File: config.mk
export PLATFORM = asap7
export DESIGN_NAME = fetch_unit
export DESIGN_NICKNAME = d
export VERILOG_FILES = /design/src/rtl/mips_pkg.sv /design/src/rtl/fetch_unit_prefetch_buffer.sv /design/src/rtl/fetch_unit.sv
export SDC_FILE = /design/constraint.sdc
export NUM_CORES = 1
export LEC_CHECK = 0
export BUFFER_PORTS_ARGS = -buffer_cell BUFx2_ASAP7_75t_R
export CELL_PAD_IN_SITES_DETAIL_PLACEMENT = 0
export CELL_PAD_IN_SITES_GLOBAL_PLACEMENT = 1
export CORE_MARGIN = 0.5
export CORE_UTILIZATION = 46
export CORNER = WC
export DETAILED_ROUTE_END_ITERATION = 7
export PLACE_DENSITY = 0.93
export SYNTH_ARGS = -nofsm -noshare
export SYNTH_HDL_FRONTEND = slang
export SYNTH_SLANG_ARGS = --single-unit
export TNS_END_PERCENT = 20
File: constraint.sdc
# times in ps, capacitances in fF
create_clock -name CLK -period 620 [get_ports CLK]
set_clock_uncertainty 20 [all_clocks]
set_input_delay 31 -clock CLK [delete_from_list [all_inputs] [get_ports CLK]]
set_output_delay 31 -clock CLK [all_outputs]
set_load 2 [all_outputs]
File: src/rtl/mips_pkg.sv
// Shared constants, state encoding and sizing helpers for the instruction fetch stage.
package mips_pkg;

    // Default datapath / address width.
    localparam int unsigned DEFAULT_WIDTH    = 32;
    // Default address of the very first fetch after reset.
    localparam logic [31:0] DEFAULT_RESET_PC = 32'h0000_0000;
    // Default number of prefetch buffer entries.
    localparam int unsigned DEFAULT_DEPTH    = 2;
    // Instruction word handed to decode while nothing has been fetched.
    localparam logic [31:0] NOP_INSTR        = 32'h0000_0000;
    // Byte distance between consecutive instructions.
    localparam int unsigned INSTR_BYTES      = 4;

    // REQ  : a request is on the bus (or is being issued this cycle).
    // DROP : the outstanding request belongs to a squashed path; its data is discarded.
    // HOLD : buffered entries plus outstanding request fill the buffer, so nothing is requested.
    typedef enum logic [1:0] {
        FS_REQ  = 2'd0,
        FS_DROP = 2'd1,
        FS_HOLD = 2'd2
    } fetch_state_e;

    // Width of a read/write pointer into a buffer of the given depth (at least one bit).
    function automatic int unsigned ptr_width(input int unsigned depth);
        return (depth > 1) ? $clog2(depth) : 1;
    endfunction

    // Width of an occupancy counter that must be able to hold the value 'depth'.
    function automatic int unsigned count_width(input int unsigned depth);
        return $clog2(depth + 1);
    endfunction

endpackage

File: src/rtl/fetch_unit_prefetch_buffer.sv
// Prefetch buffer: DEPTH-entry synchronous FIFO of {instruction, pc+4} pairs with
// push, pop and flush. The head entry is shown combinationally; an empty buffer shows NOP/0.
module prefetch_buffer
    import mips_pkg::*;
#(
    parameter int unsigned WIDTH = DEFAULT_WIDTH,
    parameter int unsigned DEPTH = DEFAULT_DEPTH,
    localparam int unsigned CW   = count_width(DEPTH)
)(
    input  logic             i_clk,
    input  logic             i_rst_n,
    input  logic             i_push,
    input  logic             i_pop,
    input  logic             i_flush,
    input  logic [WIDTH-1:0] i_instr,
    input  logic [WIDTH-1:0] i_pcplus4,
    output logic [WIDTH-1:0] o_instr,
    output logic [WIDTH-1:0] o_pcplus4,
    output logic [CW-1:0]    o_count,
    output logic             o_valid
);

    localparam int unsigned     PW         = ptr_width(DEPTH);
    localparam logic [PW-1:0]   LAST_PTR   = PW'(DEPTH - 1);
    localparam logic [CW-1:0]   FULL_COUNT = CW'(DEPTH);

    logic [WIDTH-1:0] r_instr_mem [DEPTH];
    logic [WIDTH-1:0] r_pc4_mem   [DEPTH];
    logic [PW-1:0]    r_rd_ptr;
    logic [PW-1:0]    r_wr_ptr;
    logic [CW-1:0]    r_count;

    logic w_empty;
    logic w_full;
    logic w_do_push;
    logic w_do_pop;

    // Circular pointer advance; DEPTH need not be a power of two.
    function automatic logic [PW-1:0] f_ptr_inc(input logic [PW-1:0] ptr);
        return (ptr == LAST_PTR) ? '0 : ptr + PW'(1);
    endfunction

    // Qualify push/pop against occupancy; a flush overrides both.
    always_comb begin
        w_empty   = (r_count == '0);
        w_full    = (r_count == FULL_COUNT);
        w_do_pop  = i_pop && !w_empty && !i_flush;
        w_do_push = i_push && (!w_full || w_do_pop) && !i_flush;
    end

    // Pointer and occupancy bookkeeping; simultaneous push and pop leave the count unchanged.
    always_ff @(posedge i_clk or negedge i_rst_n) begin
        // NOTE: state registers use non-blocking (<=) so every flop samples pre-edge values.
        if (!i_rst_n) begin
            r_rd_ptr <= '0;
            r_wr_ptr <= '0;
            r_count  <= '0;
        end else if (i_flush) begin
            r_rd_ptr <= '0;
            r_wr_ptr <= '0;
            r_count  <= '0;
        end else begin
            if (w_do_push) begin
                r_wr_ptr <= f_ptr_inc(r_wr_ptr);
            end
            if (w_do_pop) begin
                r_rd_ptr <= f_ptr_inc(r_rd_ptr);
            end
            r_count <= r_count + CW'(w_do_push) - CW'(w_do_pop);
        end
    end

    // Entry storage write port.
    always_ff @(posedge i_clk) begin
        // NOTE: the storage arrays are deliberately not reset; an entry is only read while
        // the count says it is live, so its power-up contents are never observed.
        if (w_do_push) begin
            r_instr_mem[r_wr_ptr] <= i_instr;
            r_pc4_mem[r_wr_ptr]   <= i_pcplus4;
        end
    end

    // Head-of-buffer view; NOP and zero PC+4 when empty.
    always_comb begin
        o_valid   = !w_empty;
        o_count   = r_count;
        o_instr   = WIDTH'(NOP_INSTR);
        o_pcplus4 = '0;
        if (!w_empty) begin
            o_instr   = r_instr_mem[r_rd_ptr];
            o_pcplus4 = r_pc4_mem[r_rd_ptr];
        end
    end

endmodule

File: src/rtl/fetch_unit.sv
// Instruction fetch unit: issues word-aligned requests to instruction memory, keeps
// fetched words in a small prefetch buffer, and handles decode-stage redirects.
// An outstanding request is never withdrawn: after a redirect its data is dropped.
module fetch_unit
    import mips_pkg::*;
#(
    parameter int unsigned      WIDTH    = DEFAULT_WIDTH,
    parameter logic [WIDTH-1:0] RESET_PC = WIDTH'(DEFAULT_RESET_PC),
    parameter int unsigned      DEPTH    = DEFAULT_DEPTH
)(
    input  logic             CLK,
    input  logic             rst,
    input  logic             EN,
    input  logic             PCSrcD,
    input  logic [WIDTH-1:0] PCBranchD,
    output logic             IMemReq,
    output logic [WIDTH-1:0] IMemAddr,
    input  logic             IMemAck,
    input  logic [WIDTH-1:0] IMemRdata,
    output logic [WIDTH-1:0] InstrF,
    output logic [WIDTH-1:0] PCPlus4F,
    output logic             ValidF
);

    localparam int unsigned      CW          = count_width(DEPTH);
    localparam int unsigned      CW1         = CW + 1;
    localparam logic [CW:0]      DEPTH_LIMIT = CW1'(DEPTH);
    localparam logic [WIDTH-1:0] STEP        = WIDTH'(INSTR_BYTES);
    localparam logic [WIDTH-1:0] ALIGN_MASK  = ~WIDTH'(INSTR_BYTES - 1);

    fetch_state_e     r_state;
    fetch_state_e     w_next_state;
    logic [WIDTH-1:0] r_pc;          // next address to fetch (bus address in REQ)
    logic [WIDTH-1:0] r_drop_addr;   // address of the squashed request held on the bus in DROP

    logic             w_req;
    logic             w_ack;
    logic             w_push;
    logic             w_pop;
    logic             w_buf_valid;
    logic [CW-1:0]    w_count;
    logic [CW:0]      w_count_next;
    logic [WIDTH-1:0] w_pc_plus4;
    logic [WIDTH-1:0] w_redirect_pc;

    // Handshake qualification and buffer control; a redirect suppresses both push and pop.
    always_comb begin
        w_req         = rst && (r_state != FS_HOLD);
        w_ack         = w_req && IMemAck;
        w_pop         = EN && w_buf_valid && !PCSrcD;
        w_push        = w_ack && (r_state == FS_REQ) && !PCSrcD;
        w_pc_plus4    = r_pc + STEP;
        w_redirect_pc = PCBranchD & ALIGN_MASK;
        w_count_next  = {1'b0, w_count} + CW1'(w_push) - CW1'(w_pop);
    end

    // FSM state register.
    always_ff @(posedge CLK or negedge rst) begin
        if (!rst) begin
            r_state <= FS_REQ;
        end else begin
            r_state <= w_next_state;
        end
    end

    // FSM next-state logic: redirect first, then ack/pop driven transitions.
    always_comb begin
        // NOTE: default assignment first so every path drives w_next_state and no latch is inferred.
        w_next_state = r_state;
        if (PCSrcD) begin
            w_next_state = (w_req && !w_ack) ? FS_DROP : FS_REQ;
        end else begin
            unique case (r_state)
                FS_REQ: begin
                    if (w_ack) begin
                        w_next_state = (w_count_next < DEPTH_LIMIT) ? FS_REQ : FS_HOLD;
                    end
                end
                FS_DROP: begin
                    if (w_ack) begin
                        w_next_state = FS_REQ;
                    end
                end
                FS_HOLD: begin
                    if (w_pop) begin
                        w_next_state = FS_REQ;
                    end
                end
                default: w_next_state = FS_REQ;
            endcase
        end
    end

    // Fetch PC and squashed-request address; the bus address stays put until acked.
    always_ff @(posedge CLK or negedge rst) begin
        if (!rst) begin
            r_pc        <= RESET_PC;
            r_drop_addr <= RESET_PC;
        end else if (PCSrcD) begin
            r_pc <= w_redirect_pc;
            if ((r_state == FS_REQ) && !w_ack) begin
                r_drop_addr <= r_pc;
            end
        end else if (w_push) begin
            r_pc <= w_pc_plus4;
        end
    end

    // FSM outputs: request valid outside HOLD and out of reset; address of the live request.
    always_comb begin
        IMemReq  = w_req;
        IMemAddr = (r_state == FS_DROP) ? r_drop_addr : r_pc;
        ValidF   = w_buf_valid;
    end

    prefetch_buffer #(
        .WIDTH (WIDTH),
        .DEPTH (DEPTH)
    ) u_prefetch_buffer (
        .i_clk     (CLK),
        .i_rst_n   (rst),
        .i_push    (w_push),
        .i_pop     (w_pop),
        .i_flush   (PCSrcD),
        .i_instr   (IMemRdata),
        .i_pcplus4 (w_pc_plus4),
        .o_instr   (InstrF),
        .o_pcplus4 (PCPlus4F),
        .o_count   (w_count),
        .o_valid   (w_buf_valid)
    );

endmodule

# Yosys cells after proc, flatten, opt, wreduce, memory -nomap -nowiden
# Memories as Yosys holds them, arrays and structs flattened.
# Cells that the tools add are included.
[classes]
n_lt_le_gt_ge = 1
muxes = 21
add_sub_neg = 7
eq_ne = 7
reduce_logical = 24
[ops]
columns = ["cell", "count"]
rows = [
  ["two-way mux 32 bit", 5],
  ["adder 32 x 3 -> 32 bit, second input constant", 1],
  ["logical AND 1 bit", 12],
  ["two-way mux 2 bit", 6],
  ["two-way mux 1 bit", 9],
  ["inequality test 3 bit, second input constant", 2],
  ["case mux 2 bit (3 select lines)", 1],
  ["nonzero test 2 bit", 3],
  ["equality test 2 bit, second input constant", 2],
  ["zero test 1 bit", 4],
  ["zero test 2 bit", 2],
  ["adder 2 x 1 -> 3 bit", 1],
  ["less-than comparator 3 x 2 -> 1 bit, second input constant", 1],
  ["inequality test 3 x 2 -> 1 bit, second input constant", 1],
  ["AND reduction 3 bit", 1],
  ["subtractor 3 x 1 -> 3 bit", 1],
  ["adder 1 bit, second input constant", 2],
  ["adder 2 x 1 -> 2 bit", 1],
  ["equality test 2 x 1 -> 1 bit, second input constant", 1],
  ["inequality test 2 bit, second input constant", 1],
  ["AND reduction 2 bit", 1],
  ["subtractor 2 x 1 -> 2 bit", 1],
  ["logical OR 1 bit", 1],
]
[word_totals]
wordCells = 68
mem_count = 2
output_inout_bits = 98
mem_bits_rw = 128
regBits = 70
[mem_list]
columns = ["memory", "depth", "width", "rd", "rd_clocked_by_memory_dff", "write_ports", "line_no", "text"]
rows = [
  ["u_prefetch_buffer.r_instr_mem", 2, 32, 1, 0, 1, "fetch_unit_prefetch_buffer.sv:27", "logic [WIDTH-1:0] r_instr_mem [DEPTH];"],
  ["u_prefetch_buffer.r_pc4_mem", 2, 32, 1, 0, 1, "fetch_unit_prefetch_buffer.sv:28", "logic [WIDTH-1:0] r_pc4_mem [DEPTH];"],
]

# Logic depth before layout (Yosys ltp)
# Gate-level depths: netlist of the first run.
[logic_depth]
word_depth = 12
depth_mapped = 10
depth_no_buf = 5

# Hierarchy
# Synthesis of the first run repeated with hierarchy kept, for this count alone.
[hier_totals]
hier_cells = 1233
hier_area_um2 = 154.840
[by_module_without_submodules]
columns = ["mod", "area_each_um2", "instances", "cells_per_inst"]
rows = [
  ["prefetch_buffer", 96.111, 1, 806],
  ["fetch_unit", 58.728, 1, 427],
]

# Worst setup path before layout of the first run
# No wires, ideal clock.
[synth_path]
path_kind = "flip-flop to flip-flop"
from = "register r_pc[2]"
to = "memory u_prefetch_buffer.r_pc4_mem[0][25] in the netlist's numbering"
setup_ps = 7.9
path_slack_ps = 49.2
stages_incl_launch_ff = 11
t_arrival_ps = 542.8
path_buffers = 5
cell_sequence = "DFFASRHQNx1 > BUFx6f > OR4x1 > BUFx6f > OR4x1 > BUFx6f > OR3x1 > BUFx6f > OR5x1 > OA211x2 > BUFx6f"
[synth_via]
elab_chain_cells = 1
[synth_rtl]
columns = ["item", "line_no", "text"]
rows = [
  ["start: declaration", "fetch_unit.sv:33", "logic [WIDTH-1:0] r_pc;"],
  ["start signal: assignment", "fetch_unit.sv:100", "r_pc <= w_redirect_pc;"],
  ["start signal: assignment", "fetch_unit.sv:105", "r_pc <= w_pc_plus4;"],
  ["adder 32 x 3 -> 32 bit", "fetch_unit.sv:52", "w_pc_plus4 = r_pc + STEP;"],
  ["end: declaration", "fetch_unit_prefetch_buffer.sv:28", ""],
]
# No other way between the ends.

# Worst setup path after layout of the first run
[layout_path]
from = "register r_state[1]"
to = "output IMemAddr[16]"
[layout_via]
elab_chain_cells = 2
[layout_rtl]
columns = ["item", "line_no", "text"]
rows = [
  ["start: declaration", "fetch_unit.sv:31", "fetch_state_e r_state;"],
  ["start signal: assignment", "fetch_unit.sv:62", "r_state <= w_next_state;"],
  ["equality test 2 x 1 -> 1 bit", "fetch_unit.sv:112", "IMemAddr = (r_state == FS_DROP) ? r_drop_addr : r_pc;"],
  ["two-way mux 32 bit", "fetch_unit.sv:112", ""],
  ["end: declaration", "fetch_unit.sv:17", "output logic [WIDTH-1:0] IMemAddr,"],
]
# No other way between the ends.

==> results of run 1 <==
## Yosys cell counts
master and count:
OA21x2 65, BUFx6f 6, AND2x2 61, AND4x1 11
AO22x1 20, OR4x1 14, AO221x1 6, AO32x1 9
NAND2x1 123, NOR3x1 1, DFFASRHQNx1 66, OAI21x1 4
AOI211x1 4, AND5x1 3, AOI21x1 34, AND3x1 36
OA31x2 3, OA22x2 2, AO21x1 130, AO31x2 3
INVx1 111, OR5x1 4, OR3x1 22, AO211x2 1
TIELOx1 1, XNOR2x2 17, OA211x2 70, NOR2x1 44
BUFx2 152, AOI22x1 2, TIEHIx1 1, OR2x2 7
DFFHQNx1 124
## worst max-delay path, cell delays in order, from the launching register on
cell         delay, ps
DFFASRHQNx1         98
BUFx3               76
NAND2x1             75
BUFx6f              70
AOI21x1             32
BUFx2               41
## stage by stage
| step | total power, mW | hold slack [ps] | util | area (sq um) | setup WS (ps) |
|---|---|---|---|---|---|
| final | 0.907 | 7.38 | 0.569 | 181 | 33.6 |
| after floorplan | 0.599 | -17.2 | - | 151 | 49.2 |
| after detailed placement | 0.635 | 33.7 | 0.494 | 157 | 71.9 |
| after global routing | 0.935 | 1.43 | 0.569 | 181 | 14.2 |
| after global placement | 0.632 | 33.3 | 0.494 | 157 | 76.8 |
| after CTS | 0.907 | 2.99 | 0.569 | 181 | 38.1 |
## sequential cells by signal, summed over array words and instances (netlist names)
name                           flops
u_prefetch_buffer.r_rd_ptr         1
r_state                            2
r_drop_addr                       30
u_prefetch_buffer.r_instr_mem     64
u_prefetch_buffer.o_count          2
r_pc                              30
u_prefetch_buffer.r_wr_ptr         1
u_prefetch_buffer.r_pc4_mem       60
## metal layers
metal	wire length, microns	vias to the layer above	GRT usage
M3	1560	840	0.216
M7	0	-	0
M5	78	0	0.0232
M6	0	0	0
M1	-	4471	-
M2	1210	6312	0.270
M4	411	103	0.0314
## timing repair
| item | 4_1_cts | 5_1_grt |
|---|---|---|
| hold buffers | 238 | 0 |
| setup buffers | 0 | 0 |
| endpoints found under the hold margin | 170 | 0 |
## cell families (layout without fill, tap and decap cells)
kind of cell / Yosys count / count (layout) / share of synthesized area
AO/OA/AOI/OAI: 353 / 353 / 0.257
XOR/XNOR: 17 / 17 / 0.0184
buffers and inverters: 269 / 570 / 0.114
flip-flops: 190 / 190 / 0.413
other: 2 / 70 / 0.000591
AND/OR/NAND/NOR: 326 / 326 / 0.197
## area by class of cell
cell class / instances / area, sq um
tie: 70 / 3.06
inverter: 111 / 4.86
tap: 132 / 3.85
clock inverter: 12 / 2.11
clock buffer: 20 / 4.36
multi-input combinational: 696 / 69.9
sequential: 190 / 61.2
timing repair buffer: 427 / 32.0
fill: 1563 / 137
## power groups by stage
stage | Sequential, mW | Clock, mW | Combinational (mW)
5_1_grt | 0.415 | 0.256 | 0.264
2_1_floorplan | 0.414 | 0 | 0.185
3_3_place_gp | 0.418 | 0 | 0.214
4_1_cts | 0.411 | 0.247 | 0.249
3_5_place_dp | 0.419 | 0 | 0.216
6_report | 0.411 | 0.244 | 0.251
## final timing paths
kind                                                    start                            endpoint  slack, ps  cells after the start
max in group asynchronous                                 rst                            r_pc[15]        450                      7
max reg2reg                                           r_pc[4]                            r_pc[20]         35                      7
min                                                       rst                            r_pc[13]          7                      6
max                                                r_state[1]                        IMemAddr[16]         34                      5
min reg2reg                u_prefetch_buffer.r_pc4_mem[1][24]  u_prefetch_buffer.r_pc4_mem[1][24]         59                      1
min in group CLK                                PCBranchD[26]                            r_pc[26]          9                      5
==> results_dict.tcl, run 1 <==
set metrics [dict create \
    fmax_mhz 1710 \
    synthCells 1157 \
    grt_pass1_vias 10600 \
    grt_max_degree 73 \
    hold_viol 0 \
    ys_seq_area_frac 0.413 \
    start_util 0.465 \
    numCtsBuffers 17 \
    fin_cells 1658 \
    cts_tree "done" \
    worstMarginPinSlew_ps 218 \
    crit_fanout 34 \
    fp.dieH_microns 18.9 \
    gp_congestion 0.552 \
    p_sw_frac 0.298 \
    clk_pin_slew_ps 30 \
    setup-tns-final_ps 0 \
    insertion_delay_ps 129 \
    synth_area_sq_um 148 \
    first_pass_iters 4 \
    route.detailed.drc 0 \
    io_buffers 160 \
    setup_viol 0 \
    worstPathArrival_ps 535 \
    die_w_microns 18.9 \
    dpl.hpwl_microns 2080 \
    core-area_sq_um 319 \
    n_antenna_cell 0 \
    fin_nets 1582 \
    path_class "reg2out" \
    layout_common_cells "BUFx2, AO21x1, DFFHQNx1, NAND2x1, INVx1" \
    period_minus_slack_ps 586 \
    drt-wirelength-per-cell_microns 1.97 \
    p_int_uw 635 \
    synth-seq-cells 190 \
    place_inst 1388 \
    maxCapViolations 0 \
    yosysWarnings 1 \
    grt_pass1_wl_microns 5160 \
    cts.path.max_buffers 2 \
    power.density_nw_per_um2 5000 \
    synth_area_leaders "DFFHQNx1, DFFASRHQNx1, AO21x1" \
    vias 11700 \
    clock_sinks 190 \
    p_sw_uw 270 \
    grt-ovfl-total 0 \
    combPwrFrac 0.277 \
    status "completed" \
    cts_root_buf "BUFx4" \
    die_area_sq_um 359 \
    slew-limit-headroom 0.318 \
    drtIter0Drc 229 \
    fp-row-count 66 \
    wl_microns 3260 \
    synth_area_leader_cell "DFFHQNx1" \
    synth_top_area_frac 0.244 \
    syn_to_final_growth_pct 22.5 \
    required_ps 569 \
    postSynthAreaPerCell_sq_um 0.128 \
    hp-class "in2async" \
    worst_setup_path_start_kind "register" \
    drive_above_1_share 0.451 \
    min_period_over_period 0.946 \
    clockPowerShare 0.269 \
    final_common_cell "BUFx2" \
    vias_per_cell 7.07 \
    endpoint_kind "output pin" \
    slew_violations 0 \
    ir_worst_vdd_v 0.00189 \
    ant_nets 0 \
    power_frac_seq 0.454 \
    p_leak_nw 2090 \
    cts-htree-levels 4 \
    rsz0062_at_grt "no" \
    ioPinCount 167 \
    ys_types 33 \
    groute.usage.overall 0.110 \
]
Note: power is estimated with default switching activity, not from simulation.
==> run 2, diff against run 1 <==
--- a/config.mk
+++ b/config.mk
@@ -13,6 +13,7 @@
 export CORNER = WC
 export DETAILED_ROUTE_END_ITERATION = 7
 export PLACE_DENSITY = 0.93
+export SLEW_MARGIN = 20
 export SYNTH_ARGS = -nofsm -noshare
 export SYNTH_HDL_FRONTEND = slang
 export SYNTH_SLANG_ARGS = --single-unit
==> constraint.sdc (replaced) <==
# times in ps, capacitances in fF
create_clock -name CLK -period 640 [get_ports CLK]
set_clock_uncertainty 20 [all_clocks]
set_input_delay 32 -clock CLK [delete_from_list [all_inputs] [get_ports CLK]]
set_output_delay 32 -clock CLK [all_outputs]
set_load 2 [all_outputs]
==> run 2 against run 1 <==
Against the previous run:
- clock-buffer cell count up 1
- power down 1.8%
- sequential power down 3%
- clock power up 2%
- die area unchanged
- register-to-register slack about the same
- final area up 0.13%
==> results_dict.tcl, run 2 (synthesis gave the netlist of run 1 again) <==
set metrics [dict create \
    status "completed" \
    clock_sinks 190 \
    worstPathArrival_ps 705 \
    start_util 0.465 \
    core-area_sq_um 319 \
    rsz0062_at_grt "no" \
    cts_root_buf "BUFx4" \
    syn_to_final_growth_pct 22.7 \
    fp-row-count 66 \
    insertion_delay_ps 128 \
    hp-class "in2reg" \
    fin_cells 1658 \
    drtIter0Drc 222 \
    p_sw_frac 0.294 \
    largestRegisters "u_prefetch_buffer.r_instr_mem x64, u_prefetch_buffer.r_pc4_mem x60" \
    worstHoldStart "PCBranchD[24]" \
    cts.path.max_buffers 2 \
    grt_max_degree 75 \
    io_buffers 160 \
    drive_above_1_share 0.452 \
    crit_fanout 42 \
    clk_pin_slew_ps 29 \
    wl_m4_microns 404 \
    m2_length_microns 1220 \
    reg2reg_slack_ps 36 \
    route.detailed.drc 0 \
    layout_common_cells "BUFx2, AO21x1, DFFHQNx1, NAND2x1, INVx1" \
    hold_end "r_pc[24]" \
    min_period_over_period 0.944 \
    wl_microns 3270 \
    hold_viol 0 \
    dpl.hpwl_microns 2050 \
    ir_worst_vdd_v 0.00189 \
    p_leak_nw 2100 \
    gp_congestion 0.554 \
    die_area_sq_um 359 \
    n_antenna_cell 0 \
    largest_register_ffs 64 \
    grt_pass1_wl_microns 5190 \
    p_int_uw 627 \
    required_ps 741 \
    vias_per_cell 7.08 \
    die_w_microns 18.9 \
    grt_pass1_vias 10600 \
    ant_nets 0 \
    final_common_cell "BUFx2" \
    vias 11700 \
    clockPowerShare 0.280 \
    p_sw_uw 262 \
    slew-limit-headroom 0.320 \
    setup_viol 0 \
    ff2ff_path_depth 7 \
    setup-tns-final_ps 0 \
    path_class "reg2reg" \
    slew_violations 0 \
    first_pass_iters 4 \
    fill_cells 1522 \
    fin_nets 1582 \
    cts_tree "done" \
    rr_startpoint "r_state[0]" \
    grt-ovfl-total 0 \
    combPwrFrac 0.272 \
    worstMarginPinSlew_ps 218 \
    place_inst 1388 \
    wl_m3_microns 1580 \
    worstHoldPathCells 5 \
    drt-wirelength-per-cell_microns 1.97 \
    power.density_nw_per_um2 4910 \
    utilization 0.570 \
    largest-register "u_prefetch_buffer.r_instr_mem" \
    numCtsBuffers 17 \
    period_minus_slack_ps 604 \
    power_frac_seq 0.448 \
    maxCapViolations 0 \
    r2r_end "u_prefetch_buffer.r_instr_mem[0][11]" \
    endpoint_kind "register" \
    fp.dieH_microns 18.9 \
    groute.usage.overall 0.111 \
    ioPinCount 167 \
    fmax_mhz 1650 \
    cts-htree-levels 4 \
    worst_setup_path_start_kind "register" \
]
-- run 2: area by class of cell --
cell class	instances	area, sq um	area share
Tie cell	70	3.06	0.0169
Tap cell	132	3.85	0.0212
Inverter	111	4.87	0.0268
Timing Repair Buffer	427	31.8	0.175
Multi-Input combinational cell	696	69.9	0.385
Clock inverter	11	2.06	0.0113
Sequential cell	190	61.2	0.337
Clock buffer	21	4.80	0.0264
-- run 2: worst max path at each step --
stage / from / to / slack, ps
after CTS: r_state[1] / IMemAddr[16] / 8
after global placement: r_pc[4] / r_pc[20] / 90
after floorplan: r_pc[2] / u_prefetch_buffer.r_pc4_mem[0][25] / 69
final: r_state[0] / u_prefetch_buffer.r_instr_mem[0][11] / 36
after global routing: r_state[1] / IMemAddr[16] / 17
after detailed placement: r_pc[4] / r_pc[20] / 89
-- run 2: per-layer routing --
layer,GRT usage,vias to the layer above,share of wire
M1,-,4471,-
M7,0,-,0
M2,0.269,6342,0.37
M5,0.0200,0,0.018
M6,0,0,0
M3,0.218,841,0.48
M4,0.0354,92,0.12
-- run 2: metrics by stage --
| step | hold WS, ps | setup WS, ps | total power [mW] | area [sq um] |
|---|---|---|---|---|
| finish | 10.6 | 35.5 | 0.891 | 182 |
| floorplan | -16.2 | 69.2 | 0.580 | 151 |
| global placement | 34.6 | 89.9 | 0.612 | 157 |
| detailed placement | 35.7 | 89.1 | 0.615 | 157 |
| global route | 6.85 | 17.1 | 0.917 | 182 |
| CTS | 0.274 | 8.23 | 0.890 | 181 |
-- run 2: worst max-delay path: stages (launching register included) --
cell and delay (ps):
DFFASRHQNx1 123, AND4x1 107, AND2x2 58, AND3x1 69
BUFx5 90, NOR2x1 36, AO21x1 39, BUFx2 30
-- run 2: timing repair --
action,in CTS,in global routing
hold endpoints to repair,171,1
endpoints found under the setup margin,0,20
hold buffers,237,1
setup buffers,0,0
-- run 2: power groups by stage --
stage / Clock [mW] / Combinational, mW / Sequential (mW)
floorplan: 0 / 0.179 / 0.402
global placement: 0 / 0.206 / 0.405
detailed placement: 0 / 0.208 / 0.407
CTS: 0.251 / 0.240 / 0.399
global route: 0.260 / 0.255 / 0.403
finish: 0.249 / 0.243 / 0.399
==> run 3, diff against run 2 <==
--- a/config.mk
+++ b/config.mk
@@ -8,6 +8,7 @@
 export BUFFER_PORTS_ARGS = -buffer_cell BUFx2_ASAP7_75t_R
 export CELL_PAD_IN_SITES_DETAIL_PLACEMENT = 0
 export CELL_PAD_IN_SITES_GLOBAL_PLACEMENT = 1
+export CORE_ASPECT_RATIO = 0.7
 export CORE_MARGIN = 0.5
 export CORE_UTILIZATION = 46
 export CORNER = WC
==> run 3 against run 2 <==
Against the previous run:
- setup slack worse by 1.9 ps
- critical path type unchanged
- combinational power shrank 2%
- sequential share of layout area increased by 0.49 points
==> results_dict.tcl, run 3 (synthesis gave the netlist of run 1 again) <==
set metrics [dict create \
    first_pass_iters 4 \
    grt_pass1_wl_microns 5210 \
    die_area_sq_um 359 \
    vias_per_cell 7.22 \
    worst-path-buf-inv 2 \
    dpl.hpwl_microns 2180 \
    period_minus_slack_ps 606 \
    gp_congestion 0.559 \
    p_int_uw 674 \
    max_stage_delay_ps 115 \
    place_inst 1375 \
    status "completed" \
    finalWorstSetupSlack_ps 33.7 \
    required_ps 727 \
    fp-row-count 55 \
    n_antenna_cell 0 \
    p_sw_frac 0.280 \
    clockPowerShare 0.321 \
    wl_m4_microns 360 \
    drtIter0Drc 218 \
    ant_nets 0 \
    path_class "reg2reg" \
    fill_cells 1576 \
    crit_fanout 64 \
    finalInstanceArea_sq_um 179 \
    fp.dieH_microns 16.0 \
    p_sw_uw 263 \
    ctsResizeCount 0 \
    ir_worst_vdd_v 0.00254 \
    p_total_uw 940 \
    place_area_sq_um 157 \
    cts_root_buf "BUFx8" \
    combPwrFrac 0.253 \
    grt_pass1_vias 10600 \
    largestRegisters "u_prefetch_buffer.r_instr_mem x64, u_prefetch_buffer.r_pc4_mem x60" \
    setup-tns-final_ps 0 \
    slew-limit-headroom 0.209 \
    p_leak_nw 2090 \
    ioPinCount 167 \
    io_buffers 160 \
    critPathTopFamily "simple AND/OR/NAND/NOR gates" \
    maxCapViolations 0 \
    cts-htree-levels 4 \
    vias 11500 \
    clk_pin_slew_ps 22 \
    worstPathArrival_ps 693 \
    syn_to_final_growth_pct 20.9 \
    cts_tree "done" \
    drive_above_1_share 0.436 \
    start_util 0.466 \
    worstPathCellList "AND4x1, AND2x2, AND3x1, BUFx6f, NOR2x1, AO21x1, BUFx2" \
    wl_m3_microns 1600 \
    layout_common_cells "BUFx2, AO21x1, DFFHQNx1, NAND2x1, INVx1" \
    routed.top_layer "M5" \
    drt-wirelength-per-cell_microns 2.07 \
    cts.path.max_buffers 2 \
    hold_viol 0 \
    grt_max_degree 66 \
    min_period_over_period 0.947 \
    reg2reg_slack_ps 34 \
    fin_nets 1541 \
    largest-register "u_prefetch_buffer.r_instr_mem" \
    cts_hold_buf 175 \
    m2_length_microns 1240 \
    clock_sinks 190 \
    numCtsBuffers 17 \
    insertion_delay_ps 123 \
    utilization 0.564 \
    die_w_microns 22.4 \
    wl_microns 3300 \
    endpoint_kind "register" \
    power_frac_seq 0.426 \
    power.density_nw_per_um2 5250 \
    slowest_stage "DFFASRHQNx1" \
    groute.usage.overall 0.112 \
    cts_setup_buffers 0 \
    rsz0062_at_grt "no" \
    worstMarginPinSlew_ps 253 \
    setup_viol 0 \
    fin_cells 1595 \
    final_common_cell "BUFx2" \
    worst_setup_path_start_kind "register" \
    fmax_mhz 1650 \
    hp-class "in2reg" \
    hold_ws_ps 3.02 \
    post-place-ws_ps 72.8 \
    route.detailed.drc 0 \
    slew_violations 0 \
    grt-ovfl-total 0 \
    core-area_sq_um 318 \
    largest_register_ffs 64 \
]
## run 3: routing by layer
metal | global-route usage | vias up
M1 | - | 4389
M2 | 0.271 | 6223
M3 | 0.219 | 762
M4 | 0.0341 | 148
M5 | 0.0248 | 0
M6 | 0 | 0
M7 | 0 | -
## run 3: layout make-up
cell class	instances	area, sq um	area share
multi-input cells	696	69.9	0.391
flip-flops and latches	190	61.2	0.342
repair buffers	386	28.9	0.162
clock buffers	23	6.75	0.0377
inverters	111	4.86	0.0271
well taps	110	3.21	0.0179
tie cells	70	3.06	0.0171
clock inverters	9	1.08	0.00603
## run 3: power by group through the flow
stage | clock network [mW] | registers (mW) | logic, mW
2_1_floorplan | 0 | 0.402 | 0.179
3_3_place_gp | 0 | 0.406 | 0.207
3_5_place_dp | 0 | 0.407 | 0.210
4_1_cts | 0.304 | 0.400 | 0.235
5_1_grt | 0.313 | 0.404 | 0.250
6_report | 0.302 | 0.401 | 0.238
## run 3: worst register-to-register path, stage by stage, from the launching register on
cell         delay (ps)
DFFASRHQNx1         115
AND4x1              109
AND2x2               61
AND3x1               48
BUFx6f               59
NOR2x1              116
AO21x1               41
BUFx2                30
## run 3: final timing paths
path,endpoint,from,cells after the start
hold / removal,r_pc[8],PCBranchD[8],5
hold reg to reg,u_prefetch_buffer.r_pc4_mem[1][24],u_prefetch_buffer.r_pc4_mem[1][24],1
max in group asynchronous,r_pc[31],rst,5
min in group asynchronous,r_drop_addr[24],rst,4
setup reg to reg,u_prefetch_buffer.r_instr_mem[0][9],r_state[0],7
setup / recovery,u_prefetch_buffer.r_instr_mem[0][9],r_state[0],7
